[src/rtl/uart_pkg.sv]
// ============================================================================
// Module      : uart_pkg
// Description : Shared types and constants for the UART receiver.
// Revision    : 1.0 - initial release
// ============================================================================
`default_nettype none

package uart_pkg;

  localparam int unsigned c_BAUD_DIV_DEF = 434;
  localparam int unsigned c_FRAME_BITS   = 8;

  typedef enum logic [2:0] {
    ST_IDLE      = 3'd0,
    ST_START     = 3'd1,
    ST_DATA      = 3'd2,
    ST_STOP      = 3'd3,
    ST_WAIT_IDLE = 3'd4
  } uart_rx_state_t;

endpackage

`default_nettype wire

[src/rtl/sync_ff.sv]
// ============================================================================
// Module      : sync_ff
// Description : Multi-flop synchronizer with a configurable reset value.
// Revision    : 1.0 - initial release
// ============================================================================
`default_nettype none

module sync_ff #(
  parameter int unsigned DEPTH   = 2,
  parameter logic        RST_VAL = 1'b1
) (
  input  logic clk,
  input  logic rst_n,
  input  logic d_i,
  output logic q_o
);

  logic [DEPTH-1:0] sync_q;

  always_ff @(posedge clk or negedge rst_n) begin
    if (!rst_n) begin
      sync_q <= {DEPTH{RST_VAL}};
    end else begin
      sync_q <= {sync_q[DEPTH-2:0], d_i};
    end
  end

  assign q_o = sync_q[DEPTH-1];

endmodule

`default_nettype wire

[src/rtl/uart_rx.sv]
// ============================================================================
// Module      : uart_rx
// Description : 8N1 UART receiver, mid-bit sampling, one-cycle done/error pulses.
// Revision    : 1.0 - initial release
// ============================================================================
`default_nettype none

module uart_rx
  import uart_pkg::*;
#(
  parameter int unsigned BAUD_DIV    = c_BAUD_DIV_DEF,
  parameter int unsigned SYNC_STAGES = 2
) (
  input  logic                    clk,
  input  logic                    rst_n,
  input  logic                    rx_pin,
  output logic [c_FRAME_BITS-1:0] uart_rx_data,
  output logic                    uart_rx_done,
  output logic                    frame_err,
  output logic                    rx_busy
);

  localparam int unsigned   CW     = $clog2(BAUD_DIV);
  localparam logic [CW-1:0] c_HALF = CW'(BAUD_DIV / 2 - 1);
  localparam logic [CW-1:0] c_FULL = CW'(BAUD_DIV - 1);

  logic                    rx_s;
  uart_rx_state_t          state_q;
  logic [CW-1:0]           cnt_q;
  logic [2:0]              bit_idx_q;
  logic [c_FRAME_BITS-1:0] shift_q;
  logic [c_FRAME_BITS-1:0] data_q;
  logic                    done_q;
  logic                    ferr_q;
  logic                    busy_q;

  sync_ff #(
    .DEPTH   (SYNC_STAGES),
    .RST_VAL (1'b1)
  ) u_sync (
    .clk   (clk),
    .rst_n (rst_n),
    .d_i   (rx_pin),
    .q_o   (rx_s)
  );

  // Pulses default low every edge; the counter only decrements when non-zero.
  always_ff @(posedge clk or negedge rst_n) begin
    if (!rst_n) begin
      state_q   <= ST_IDLE;
      cnt_q     <= '0;
      bit_idx_q <= '0;
      shift_q   <= '0;
      data_q    <= '0;
      done_q    <= 1'b0;
      ferr_q    <= 1'b0;
      busy_q    <= 1'b0;
    end else begin
      done_q <= 1'b0;
      ferr_q <= 1'b0;
      case (state_q)
        ST_IDLE: begin
          if (!rx_s) begin
            cnt_q   <= c_HALF;
            state_q <= ST_START;
            busy_q  <= 1'b1;
          end
        end
        ST_START: begin
          if (cnt_q == '0) begin
            if (rx_s) begin
              state_q <= ST_IDLE;
              busy_q  <= 1'b0;
            end else begin
              cnt_q     <= c_FULL;
              bit_idx_q <= '0;
              state_q   <= ST_DATA;
            end
          end else begin
            cnt_q <= cnt_q - CW'(1);
          end
        end
        ST_DATA: begin
          if (cnt_q == '0) begin
            shift_q <= {rx_s, shift_q[c_FRAME_BITS-1:1]};
            cnt_q   <= c_FULL;
            if (bit_idx_q == 3'd7) begin
              state_q <= ST_STOP;
            end else begin
              bit_idx_q <= bit_idx_q + 3'd1;
            end
          end else begin
            cnt_q <= cnt_q - CW'(1);
          end
        end
        ST_STOP: begin
          if (cnt_q == '0) begin
            if (rx_s) begin
              data_q  <= shift_q;
              done_q  <= 1'b1;
              state_q <= ST_IDLE;
              busy_q  <= 1'b0;
            end else begin
              ferr_q  <= 1'b1;
              state_q <= ST_WAIT_IDLE;
            end
          end else begin
            cnt_q <= cnt_q - CW'(1);
          end
        end
        ST_WAIT_IDLE: begin
          // A break holds the line low; stay here silently until it releases.
          if (rx_s) begin
            state_q <= ST_IDLE;
            busy_q  <= 1'b0;
          end
        end
        default: begin
          state_q <= ST_IDLE;
          busy_q  <= 1'b0;
        end
      endcase
    end
  end

  assign uart_rx_data = data_q;
  assign uart_rx_done = done_q;
  assign frame_err    = ferr_q;
  assign rx_busy      = busy_q;

endmodule

`default_nettype wire

[config.mk]
export PLATFORM = ihp-sg13g2
export DESIGN_NAME = uart_rx
export DESIGN_NICKNAME = d
export VERILOG_FILES = /design/src/rtl/uart_pkg.sv /design/src/rtl/sync_ff.sv /design/src/rtl/uart_rx.sv
export SDC_FILE = /design/constraint.sdc
export NUM_CORES = 1
export LEC_CHECK = 0
export BUFFER_PORTS_ARGS = -buffer_cell sg13g2_buf_2
export CORE_MARGIN = 18
export CORE_UTILIZATION = 40
export CTS_CLUSTER_SIZE = 7
export DETAILED_ROUTE_END_ITERATION = 10
export GPL_ROUTABILITY_DRIVEN = 0
export GPL_TIMING_DRIVEN = 0
export HOLD_SLACK_MARGIN = 0.08
export PLACE_DENSITY = 0.68
export SLEW_MARGIN = 10
export SYNTH_ARGS = -nofsm -noshare
export SYNTH_HDL_FRONTEND = slang
export SYNTH_SLANG_ARGS = --single-unit
[constraint.sdc]
create_clock -name clk -period 1.6 [get_ports clk]
set_clock_uncertainty 0.1 [all_clocks]
set_input_delay 0.32 -clock clk [delete_from_list [all_inputs] [get_ports clk]]
set_output_delay 0.32 -clock clk [all_outputs]
set_load 0.005 [all_outputs]
-- Word-level counts from Yosys, hierarchy flattened
Cells that the tools add are included.
- input bits: 3
- bits in registers: 36
- output and inout bits: 11
- word-level logic and storage cells: 69
- bitwise gates (word level): 1
- reductions and logical operators: 11
- equal/unequal tests: 16
- add/sub/neg operators: 2
- mux-type cells: 30
- operators by type and width (cell ; count):
    $mux 9 ; 5
    $pmux 9 s4 ; 1
    $mux 3 ; 11
    $ne 2x2->1 const B ; 8
    $pmux 3 s5 ; 1
    $logic_not 9->1 ; 1
    $mux 1 ; 9
    $sub 9x1->9 const B ; 1
    $eq 3x2->1 const B ; 2
    $eq 3x3->1 const B ; 2
    $pmux 3 s2 ; 1
    $reduce_and 3->1 ; 2
    $reduce_and 6->1 ; 1
    $reduce_and 5->1 ; 1
    $ne 2x1->1 const B ; 2
    $pmux 1 s4 ; 1
    $reduce_and 4->1 ; 1
    $reduce_bool 4->1 ; 1
    $add 3x1->3 const B ; 1
    $eq 3x1->1 const B ; 1
    $logic_not 3->1 ; 1
    $ne 3x3->1 const B ; 1
    $mux 2 ; 1
    $reduce_and 2->1 ; 1
    3 further kinds ; 3

-- Depth between registers and ports, before layout
Gate-level depths: netlist of the first run.
- depth after elaboration: 4
- depth in mapped cells: 7
- gate-level depth less buffers: 5

-- By module
Synthesis of the first run repeated with hierarchy kept, for this count alone.
- cell total of the unflattened synthesis: 165
- area, all modules: 3155.1 um^2
- modules (own cells, without submodules) (module ; times used ; cells an instance ; area an instance (um^2)):
    uart_rx ; 1 ; 161 ; 3042.6
    sync_ff ; 1 ; 4 ; 112.5

-- Worst setup path before layout of the first run
Ideal clock, no wire load.
- path kind: reg-to-reg
- from: register cnt_q[0]
- to: register cnt_q[2]
- stages on the path, launching flop included: 6
- clock period less this slack: 1.229 ns
- library setup time: 0.123 ns
- data arrival time: 1.006 ns
- slack: 0.371 ns
- cells stage by stage: dfrbpq_1 -> or4_1 -> nor4_2 -> a221oi_1 -> a22oi_1 -> o21ai_1
- cells in the longest elaborated chain, start to end: 3
- elaborated cells between the ends (all ways): 9
- classes of those cells: add/sub (1); eq/ne (2); mux (4); reduce/logical (2)
- RTL lines (what ; line ; RTL):
    start: declaration ; uart_rx.sv:29 ; logic [CW-1:0] cnt_q;
    start signal: assignment ; uart_rx.sv:64 ; cnt_q <= c_HALF;
    start signal: assignment ; uart_rx.sv:75 ; cnt_q <= c_FULL;
    start signal: assignment ; uart_rx.sv:80 ; cnt_q <= cnt_q - CW'(1);
    $sub 9x1->9 or $logic_not 9->1 (tied branches) ; n/a ;
    $mux 9 (tied with other cells) ; uart_rx.sv:97 ; if (cnt_q == '0) begin
    $pmux 9 s4 or $reduce_and 4->1 (tied branches) ; n/a ;
Parallel ways exist; a longest one is shown, timed or not. The select of a mux whose other input is x is not followed.
A chain may end at the register's enable or synchronous reset.

-- Worst setup path in the final report of the first run
- from: register state_q[1]
- to: register cnt_q[2]
- cells in the longest elaborated chain, start to end: 3
- elaborated cells between the ends (all ways): 10
- classes of those cells: eq/ne (6); mux (1); reduce/logical (3)
- RTL lines (what ; line ; RTL):
    start: declaration ; uart_rx.sv:28 ; uart_rx_state_t state_q;
    start signal: assignment ; uart_rx.sv:50 ; state_q <= ST_IDLE;
    start signal: assignment ; uart_rx.sv:65 ; state_q <= ST_START;
    start signal: assignment ; uart_rx.sv:72 ; state_q <= ST_IDLE;
    $eq 3x1->1 (tied with other cells) ; uart_rx.sv:61 ; case (state_q)
    $ne 3x3->1 (no line) (tied with other cells) ; n/a ;
    $reduce_and 4->1 (no line) ; n/a ;
Parallel ways exist; a longest one is shown, timed or not.

==> flow_summary.yaml, run 1 <==
outcome:
  run_status: "complete, no violations"
cts:
  holdBufCountCts: 0
  path_clk_slew_ns: 0.04
  clockBufferDepth: 2
  cts_buffers: 9
  cts_tree: "built"
  clock-root-buffer: "buf_4"
  cts.sinks: 36
  clk_latency_ns: 0.22
  htreeDepth: 3
worst_setup_path:
  crit_top_cell: "buf_2"
  required_ns: 1.59
  cp-end-kind: "register"
  crit_path_max_fanout: 8
  timing.rr.end: "cnt_q[2]"
  crit_arrival_ns: 1.49
  start_kind: "register"
  ff2ff_path_depth: 10
  path_cells: "buf_2 > buf_1 > nor2_1 > or2_1 > buf_2 > buf_1 > a221oi_1 > buf_2 > nand2_1 > o21ai_1"
  path_class: "register to register"
  cp_slowest_cell: "dfrbpq_1"
  regToRegSetupSlack_ns: 0.1
  max_stage_delay_ns: 0.17
  r2r-start: "state_q[1]"
min_path:
  worstHoldPathCells: 0
  hold_path_class: "register to register"
  min_to: "u_sync.sync_q[1]"
  min_from: "u_sync.sync_q[0]"
sta:
  finalCriticalPeriod_ns: 1.503
  drv_slew: 0
  fmax_mhz: 665.1
  worst_slack_ns: 0.09658
  final_hold_viol_count: 0
  period_share: 0.9396
  finalSetupTns_ns: 0
  worst_pin_slew_ns: 0.3181
  rsz0062_at_grt: "false"
  relSlewSlack: 0.8731
  drv_fanout: 0
  setup_violations: 0
routing:
  dr.max_layer_used: "Metal4"
  totalWireLength_um: 4681
  vias: 1287
  metal4_wirelength_um: 91
  routedWlPerCell_um: 23.17
  viasPerCell: 6.371
  dr.pass1.iters: 4
  drtAntennaViolNets: 0
  drc: 0
  wl_metal3_um: 2053
  drt-initial-drc-count: 88
  metal2_length_um: 2536
floorplanning:
  rows: 22
  tapCellCount: 0
  dieArea_sq_um: 15290
  pin_count: 14
  die_h_um: 123.7
  start_util: 0.4231
  die_w_um: 123.7
  core-area_sq_um: 7265
finish:
  post-route-util: 0.4748
  antenna_cells: 0
  drive_gt1_frac: 0.1535
  syn2layout_area_growth_pct: 12.22
  fin_cells: 202
  fin_nets: 203
global_routing:
  antenna_found_initial: 0
  grt_overflow: 0
  grt_pass1_wl_um: 8136
  grt_usage: 0.04626
  grt_pass1_vias: 1346
  grt_start_max_net_pins: 9
synthesis:
  synth.mux.area_fraction: 0.08855
  syn_inst: 162
  synthSimpleGateAreaFrac: 0.1600
  synth_area_sq_um: 3074
  synth_xor_area_frac: 0.004723
  yosysTopAreaCell: "dfrbpq_1"
  synth_cell_type_count: 25
  syn_area_per_cell_sq_um: 18.97
  yosysTopAreaCellShare: 0.5738
  synth_comb_area_leader: "simple AND/OR/NAND/NOR gates"
  yosys-top-cells-area: "dfrbpq_1, mux2_1, o21ai_1, a21oi_1, nor2_1"
  synth_nets: 165
  yosys_warnings: 1
  ys_ff_latch: 36
  synth_compound_area_frac: 0.1316
  yosysSeqAreaShare: 0.5738
power:
  internal_power_mw: 1.768
  pwr-share-comb: 0.160
  seq_power_share: 0.654
  powerDensity_nw_per_um2: 654.4
  vdd_drop_max_uv: 3049
  power.switching_mw: 0.4894
  pwr-share-clk: 0.187
  leakage_nw: 255.3
  p_sw_frac: 0.2168
place:
  dp_slack_ns: 0.07251
  hpwlAfterDp_um: 3484
  dp_cells: 187
  port_buffers: 13
flow_run:
  drv_cap: 0
==> power groups by stage <==
stage / registers [mW] / clock network [mW] / logic, mW
after floorplan: 1.47 / 0 / 0.265
after global placement: 1.48 / 0 / 0.325
after detailed placement: 1.49 / 0 / 0.352
after CTS: 1.47 / 0.433 / 0.355
after global routing: 1.49 / 0.473 / 0.407
final: 1.48 / 0.422 / 0.360
==> logic make-up after synthesis <==
logic type / after synthesis
flip-flops: 36
XOR/XNOR: 1
multiplexers: 15
AO/OA/AOI/OAI: 41
AND/OR/NAND/NOR: 52
buffers and inverters: 17
==> synth_stat cells <==
cell type   n
buf_2       3
o21ai_1    20
nor2b_1     8
dfrbpq_1   36
inv_1       9
nand2_1     7
nor4_2      2
a21o_1      4
or4_1       1
and2_1      2
a22oi_1     4
a21oi_1    11
nand3_1     5
xor2_1      1
nor3_1      5
buf_4       2
and3_1      3
mux2_1     15
or3_1       2
nor2_1     10
nand2b_1    2
a221oi_1    2
buf_1       3
or2_1       4
nand4_1     1
==> per-stage QoR <==
step	power, mW	instance area, sq um	hold WS [ns]
global route	2.369	3449	0.09208
finish	2.257	3449	0.09453
global placement	1.808	3192	0.08398
CTS	2.263	3431	0.09492
detailed placement	1.842	3279	0.08422
floorplan	1.738	3074	0.08358
==> routing by layer <==
| layer | up-vias | GRT usage |
|---|---|---|
| Metal1 | 677 | - |
| Metal2 | 589 | 0.1177 |
| Metal3 | 21 | 0.07293 |
| Metal4 | 0 | 0 |
| Metal5 | - | 0 |
==> worst max path at each step <==
stage / start / cells past startpoint / slack, ns / endpoint
floorplan: cnt_q[0] / 5 / 0.37 / cnt_q[2]
global placement: cnt_q[0] / 5 / 0.19 / cnt_q[1]
detailed placement: state_q[1] / 9 / 0.07 / cnt_q[1]
CTS: state_q[1] / 9 / 0.06 / cnt_q[1]
global route: state_q[1] / 10 / 0.0004 / cnt_q[2]
finish: state_q[1] / 10 / 0.1 / cnt_q[2]
==> layout make-up <==
type                            instances  area [sq um]
Inverter                                9         48.99
Multi-Input combinational cell        109          1183
Fill cell                             428          3816
Sequential cell                        36          1764
Clock inverter                          4         21.77
Timing Repair Buffer                   27         223.2
Clock buffer                            9         130.6
Buffer                                  8         78.02
==> repair_timing <==
action,in CTS,in global routing
resized for setup,0,1
endpoints found under the setup margin,0,17
endpoints found under the hold margin,0,0
setup buffers,0,2
==> worst max-delay path, delay by kind of cell (launching register included) <==
kind | cells | cell delay, ns
AOI/OAI and AO/OA | 2 | 0.21
DFF | 1 | 0.17
and+or+nand+nor | 3 | 0.34
buffers and inverters | 5 | 0.56
==> state kept, by name, summed over array words and instances (netlist names) <==
signal and flops:
shift_q 8, uart_rx_data 8, uart_rx_done 1, cnt_q 9, rx_busy 1, u_sync.sync_q 2
state_q 3, bit_idx_q 3, frame_err 1
==> cell usage in the layout (no fill, tap or decap) <==
| master | netlist | final |
|---|---|---|
| or3_1 | 2 | 2 |
| dfrbpq_1 | 36 | 36 |
| nor2b_1 | 8 | 8 |
| nand2b_1 | 2 | 2 |
| a21oi_1 | 11 | 11 |
| and2_1 | 2 | 2 |
| nand3_1 | 5 | 5 |
| mux2_1 | 15 | 15 |
| buf_4 | 2 | 11 |
| inv_1 | 9 | 13 |
| nor4_2 | 2 | 2 |
| and3_1 | 3 | 3 |
| a21o_1 | 4 | 4 |
| buf_2 | 3 | 18 |
| nand4_1 | 1 | 1 |
| buf_1 | 3 | 15 |
| a22oi_1 | 4 | 4 |
| a221oi_1 | 2 | 2 |
| or2_1 | 4 | 4 |
| nor2_1 | 10 | 10 |
| nand2_1 | 7 | 7 |
| o21ai_1 | 20 | 20 |
| or4_1 | 1 | 1 |
| nor3_1 | 5 | 5 |
| xor2_1 | 1 | 1 |
No activity file was read; power rests on OpenSTA's default activity.
==> inputs of run 2 (changes only) <==
Settings changed: CORE_ASPECT_RATIO set to 0.75, CORE_MARGIN 18 to 20.
==> run 2 against run 1 <==
Sequential share of layout area is 0.24 points lower; core utilization is 0.39 points higher; clock power is 0.9% lower; wire length is 10% higher; clock-buffer cell count stayed put; die area is 7.0% higher; highest routed layer is now Metal5.
==> flow_summary.yaml, run 2 (same netlist as run 1, synthesis figures left out) <==
place:
  dp_slack_ns: 0.006150
  port_buffers: 13
  hpwlAfterDp_um: 3939
floorplanning:
  tapCellCount: 0
  core-area_sq_um: 7239
  rows: 19
  die_w_um: 141.2
  pin_count: 14
  die_h_um: 115.9
  start_util: 0.4246
  dieArea_sq_um: 16370
worst_setup_path:
  cp.depth: 8
  cp-end-kind: "register"
  required_ns: 1.60
  path_class: "register to register"
  crit_arrival_ns: 1.52
  cp_slowest_cell: "dfrbpq_1"
  r2r-start: "state_q[1]"
  crit_top_cell: "buf_1"
  start_kind: "register"
  cp_num_buf_inv: 4
  ff2ff_path_depth: 8
  cp-endpoint: "shift_q[5]"
  crit_family: "buffers and inverters"
  crit_path_max_fanout: 8
  regToRegSetupSlack_ns: 0.08
  crit_start: "state_q[1]"
  timing.rr.end: "shift_q[5]"
  path_cells: "buf_2 > buf_1 > nor2b_1 > nand2_1 > or2_1 > buf_4 > buf_1 > mux2_1"
  max_stage_delay_ns: 0.18
global_routing:
  grt_overflow: 0
  grt_start_max_net_pins: 9
  grt_usage: 0.04460
  grt_pass1_wl_um: 8200
  antenna_found_initial: 0
  grt_pass1_vias: 1292
sta:
  period_share: 0.9509
  drv_fanout: 0
  rsz0062_at_grt: "true"
  setup_violations: 0
  finalSetupTns_ns: 0
  whs_ns: 0.08947
  worst_slack_ns: 0.07849
  final_hold_viol_count: 0
  drv_slew: 0
  relSlewSlack: 0.8696
  finalCriticalPeriod_ns: 1.522
  fmax_mhz: 657.2
  worst_pin_slew_ns: 0.3270
routing:
  drc: 0
  viasPerCell: 6.414
  routedWlPerCell_um: 25.41
  vias: 1302
  totalWireLength_um: 5159
  dr.pass1.iters: 4
  drt-initial-drc-count: 68
  drtAntennaViolNets: 0
cts:
  clk_latency_ns: 0.22
  cts_buffers: 9
  holdBufCountCts: 0
  cts_tree: "built"
  clock-root-buffer: "buf_4"
  clockBufferDepth: 2
  cts.sinks: 36
  htreeDepth: 3
  path_clk_slew_ns: 0.04
finish:
  post-route-util: 0.4787
  fillCellCount: 417
  antenna_cells: 0
  fin_nets: 204
  regMostFlops: "cnt_q"
  largest_reg_flops: 9
  layout_common_cells: "dfrbpq_1, o21ai_1, buf_2"
  final_common_cell: "dfrbpq_1"
  drive_gt1_frac: 0.1675
  syn2layout_area_growth_pct: 12.75
power:
  powerDensity_nw_per_um2: 657.1
  leakage_nw: 252.9
  vdd_drop_max_uv: 6521
flow_run:
  drv_cap: 0
outcome:
  run_status: "complete, no violations"
min_path:
  hold_path_class: "register to register"
==> run 2: through the flow <==
stage	area [sq um]	cells	power, mW
after global placement	3192	175	1.811
final	3466	203	2.277
after floorplan	3074	162	1.738
after CTS	3446	202	2.276
after global routing	3466	203	2.376
after detailed placement	3286	188	1.856
==> run 2: worst register-to-register path, stage by stage, from the launching register on <==
cell	delay (ns)
dfrbpq_1	0.18
buf_2	0.08
buf_1	0.16
nor2b_1	0.17
nand2_1	0.16
or2_1	0.14
buf_4	0.07
buf_1	0.17
mux2_1	0.17
==> run 2: power breakdown <==
part,internal (mW),switching [mW],total (mW)
logic,0.159,0.218,0.377
clock network,0.213,0.205,0.418
registers,1.40,0.0844,1.48
total,1.77,0.508,2.28
==> run 2: cell type report <==
type,instances,area (sq um),share of cell area
sequential,36,1764,0.5089
inverter,9,48.99,0.01414
multi-input combinational,109,1190,0.3435
clock inverter,4,21.77,0.006283
buffer,8,78.02,0.02251
timing repair buffer,28,232.2,0.06702
clock buffer,9,130.6,0.03770
==> run 2: how the worst min path moves through the flow <==
stage                     start                to  slack [ns]  depth (start not counted)
6_report       u_sync.sync_q[0]  u_sync.sync_q[1]        0.09                          0
5_1_grt                  rx_pin  u_sync.sync_q[0]        0.09                          2
4_1_cts        u_sync.sync_q[0]  u_sync.sync_q[1]        0.09                          0
3_5_place_dp   u_sync.sync_q[0]  u_sync.sync_q[1]        0.09                          0
3_3_place_gp   u_sync.sync_q[0]  u_sync.sync_q[1]        0.09                          0
2_1_floorplan  u_sync.sync_q[0]  u_sync.sync_q[1]        0.08                          0
==> run 2: layer usage <==
layer / vias up / part of all wire / GRT usage / wire (um)
Metal2: 590 / 0.53 / 0.1095 / 2722
Metal3: 34 / 0.44 / 0.07279 / 2254
Metal4: 2 / 0.032 / 0 / 166
Metal1: 676 / - / - / -
Metal5: - / 0.0029 / 0 / 15
==> run 2: timing repair <==
action | 4_1_cts | 5_1_grt
gates resized for setup | 0 | 4
pin swaps | 1 | 0
endpoints found under the setup margin | 4 | 7
setup buffers | 1 | 1
==> inputs of run 3 (changes only) <==
Settings changed: HOLD_SLACK_MARGIN 0.08 to 0.05, MAX_ROUTING_LAYER set to Metal4.
==> run 3 against run 2 <==
Worst setup slack got worse by 0.0026 ns; cell count did not move; final area unchanged; sequential power about the same; die area is the same; first-iteration DRC count shrank 10%; critical endpoint unchanged; critical path depth did not move; clock power is essentially flat; combinational power is essentially flat; wire length up 0.48%; critical path type unchanged; via count decreased by 1.1%; largest cell class unchanged; flip-flop and latch count unchanged.
==> flow_summary.yaml, run 3 (same netlist as run 1, synthesis figures left out) <==
worst_setup_path:
  crit_top_cell: "buf_1"
  path_cells: "buf_2 > buf_1 > nor2b_1 > nand2_1 > or2_1 > buf_4 > buf_1 > mux2_1"
  start_kind: "register"
  r2r-start: "state_q[1]"
  crit_arrival_ns: 1.52
  crit_path_max_fanout: 8
  cp_slowest_cell: "dfrbpq_1"
  cp-end-kind: "register"
  regToRegSetupSlack_ns: 0.08
  path_class: "register to register"
  timing.rr.end: "shift_q[5]"
  max_stage_delay_ns: 0.18
  cp_num_buf_inv: 4
  crit_family: "buffers and inverters"
  required_ns: 1.60
  ff2ff_path_depth: 8
power:
  pwr-share-comb: 0.165
  internal_power_mw: 1.769
  pwr-share-clk: 0.183
  leakage_nw: 252.9
  vdd_drop_max_uv: 6518
  power.switching_mw: 0.5079
  seq_power_share: 0.651
  p_sw_frac: 0.2230
  powerDensity_nw_per_um2: 657.2
  total_power_mw: 2.277
cts:
  clk_latency_ns: 0.22
  cts_buffers: 9
  htreeDepth: 3
  clockBufferDepth: 2
  holdBufCountCts: 0
  clock-root-buffer: "buf_4"
  cts_tree: "built"
  cts.sinks: 36
  path_clk_slew_ns: 0.04
finish:
  fin_nets: 204
  largest_reg_flops: 9
  final_common_cell: "dfrbpq_1"
  syn2layout_area_growth_pct: 12.75
  layout_common_cells: "dfrbpq_1, o21ai_1, buf_2"
  final_area_sq_um: 3466
  post-route-util: 0.4787
  fin_cells: 203
  drive_gt1_frac: 0.1675
  regMostFlops: "cnt_q"
  antenna_cells: 0
place:
  placed_area_sq_um: 3286
  dp_slack_ns: 0.006150
  port_buffers: 13
  dp_cells: 188
  hpwlAfterDp_um: 3939
sta:
  setup_violations: 0
  worst_pin_slew_ns: 0.3336
  drv_fanout: 0
  whs_ns: 0.08923
  fmax_mhz: 656.1
  finalSetupTns_ns: 0
  drv_slew: 0
  period_share: 0.9526
  rsz0062_at_grt: "true"
  relSlewSlack: 0.8670
  final_hold_viol_count: 0
  finalCriticalPeriod_ns: 1.524
  worst_slack_ns: 0.07588
min_path:
  min_to: "u_sync.sync_q[1]"
  min_from: "u_sync.sync_q[0]"
  hold_path_class: "register to register"
  worstHoldPathCells: 0
global_routing:
  antenna_found_initial: 0
  grt_pass1_wl_um: 8193
  grt_overflow: 0
  grt_start_max_net_pins: 9
  grt_pass1_vias: 1295
  grt_usage: 0.06155
routing:
  totalWireLength_um: 5184
  drt-initial-drc-count: 61
  metal2_length_um: 2821
  routedWlPerCell_um: 25.54
  dr.max_layer_used: "Metal4"
  viasPerCell: 6.345
  drc: 0
  dr.pass1.iters: 4
  metal4_wirelength_um: 82
  drtAntennaViolNets: 0
  vias: 1288
  wl_metal3_um: 2281
floorplanning:
  die_h_um: 115.9
  pin_count: 14
  dieArea_sq_um: 16370
  core-area_sq_um: 7239
  tapCellCount: 0
  rows: 19
  start_util: 0.4246
  die_w_um: 141.2
outcome:
  run_status: "complete, no violations"
flow_run:
  drv_cap: 0
==> run 3: worst max path at each step <==
stage                 endpoint  cells after the start  startpoint
2_1_floorplan         cnt_q[2]                      5    cnt_q[0]
3_3_place_gp          cnt_q[1]                      5    cnt_q[0]
3_5_place_dp   uart_rx_data[7]                      7    cnt_q[0]
4_1_cts               cnt_q[1]                      9  state_q[1]
5_1_grt             shift_q[4]                      8  state_q[1]
6_report            shift_q[5]                      8  state_q[1]
==> run 3: final cells by class <==
class	instances	area, sq um
buffer	8	78.02
clock buffer	9	130.6
clock inverter	4	21.77
sequential	36	1764
timing repair buffer	28	232.2
inverter	9	48.99
fill	417	3774
multi-input combinational	109	1190
==> run 3: power by group through the flow <==
stage,Sequential [mW],Combinational (mW),Clock (mW)
3_5_place_dp,1.50,0.361,0
2_1_floorplan,1.47,0.265,0
5_1_grt,1.49,0.420,0.462
6_report,1.48,0.377,0.418
3_3_place_gp,1.48,0.328,0
4_1_cts,1.48,0.368,0.429
==> run 3: layer usage <==
layer | vias up | global-route usage
Metal5 | - | -
Metal4 | 0 | 0
Metal3 | 22 | 0.07084
Metal2 | 587 | 0.1112
Metal1 | 679 | -
==> run 3: timing repair <==
action / 4_1_cts / 5_1_grt
resized for setup: 0 / 4
pin swaps: 1 / 0
endpoints found under the setup margin: 4 / 7
setup buffers: 1 / 1
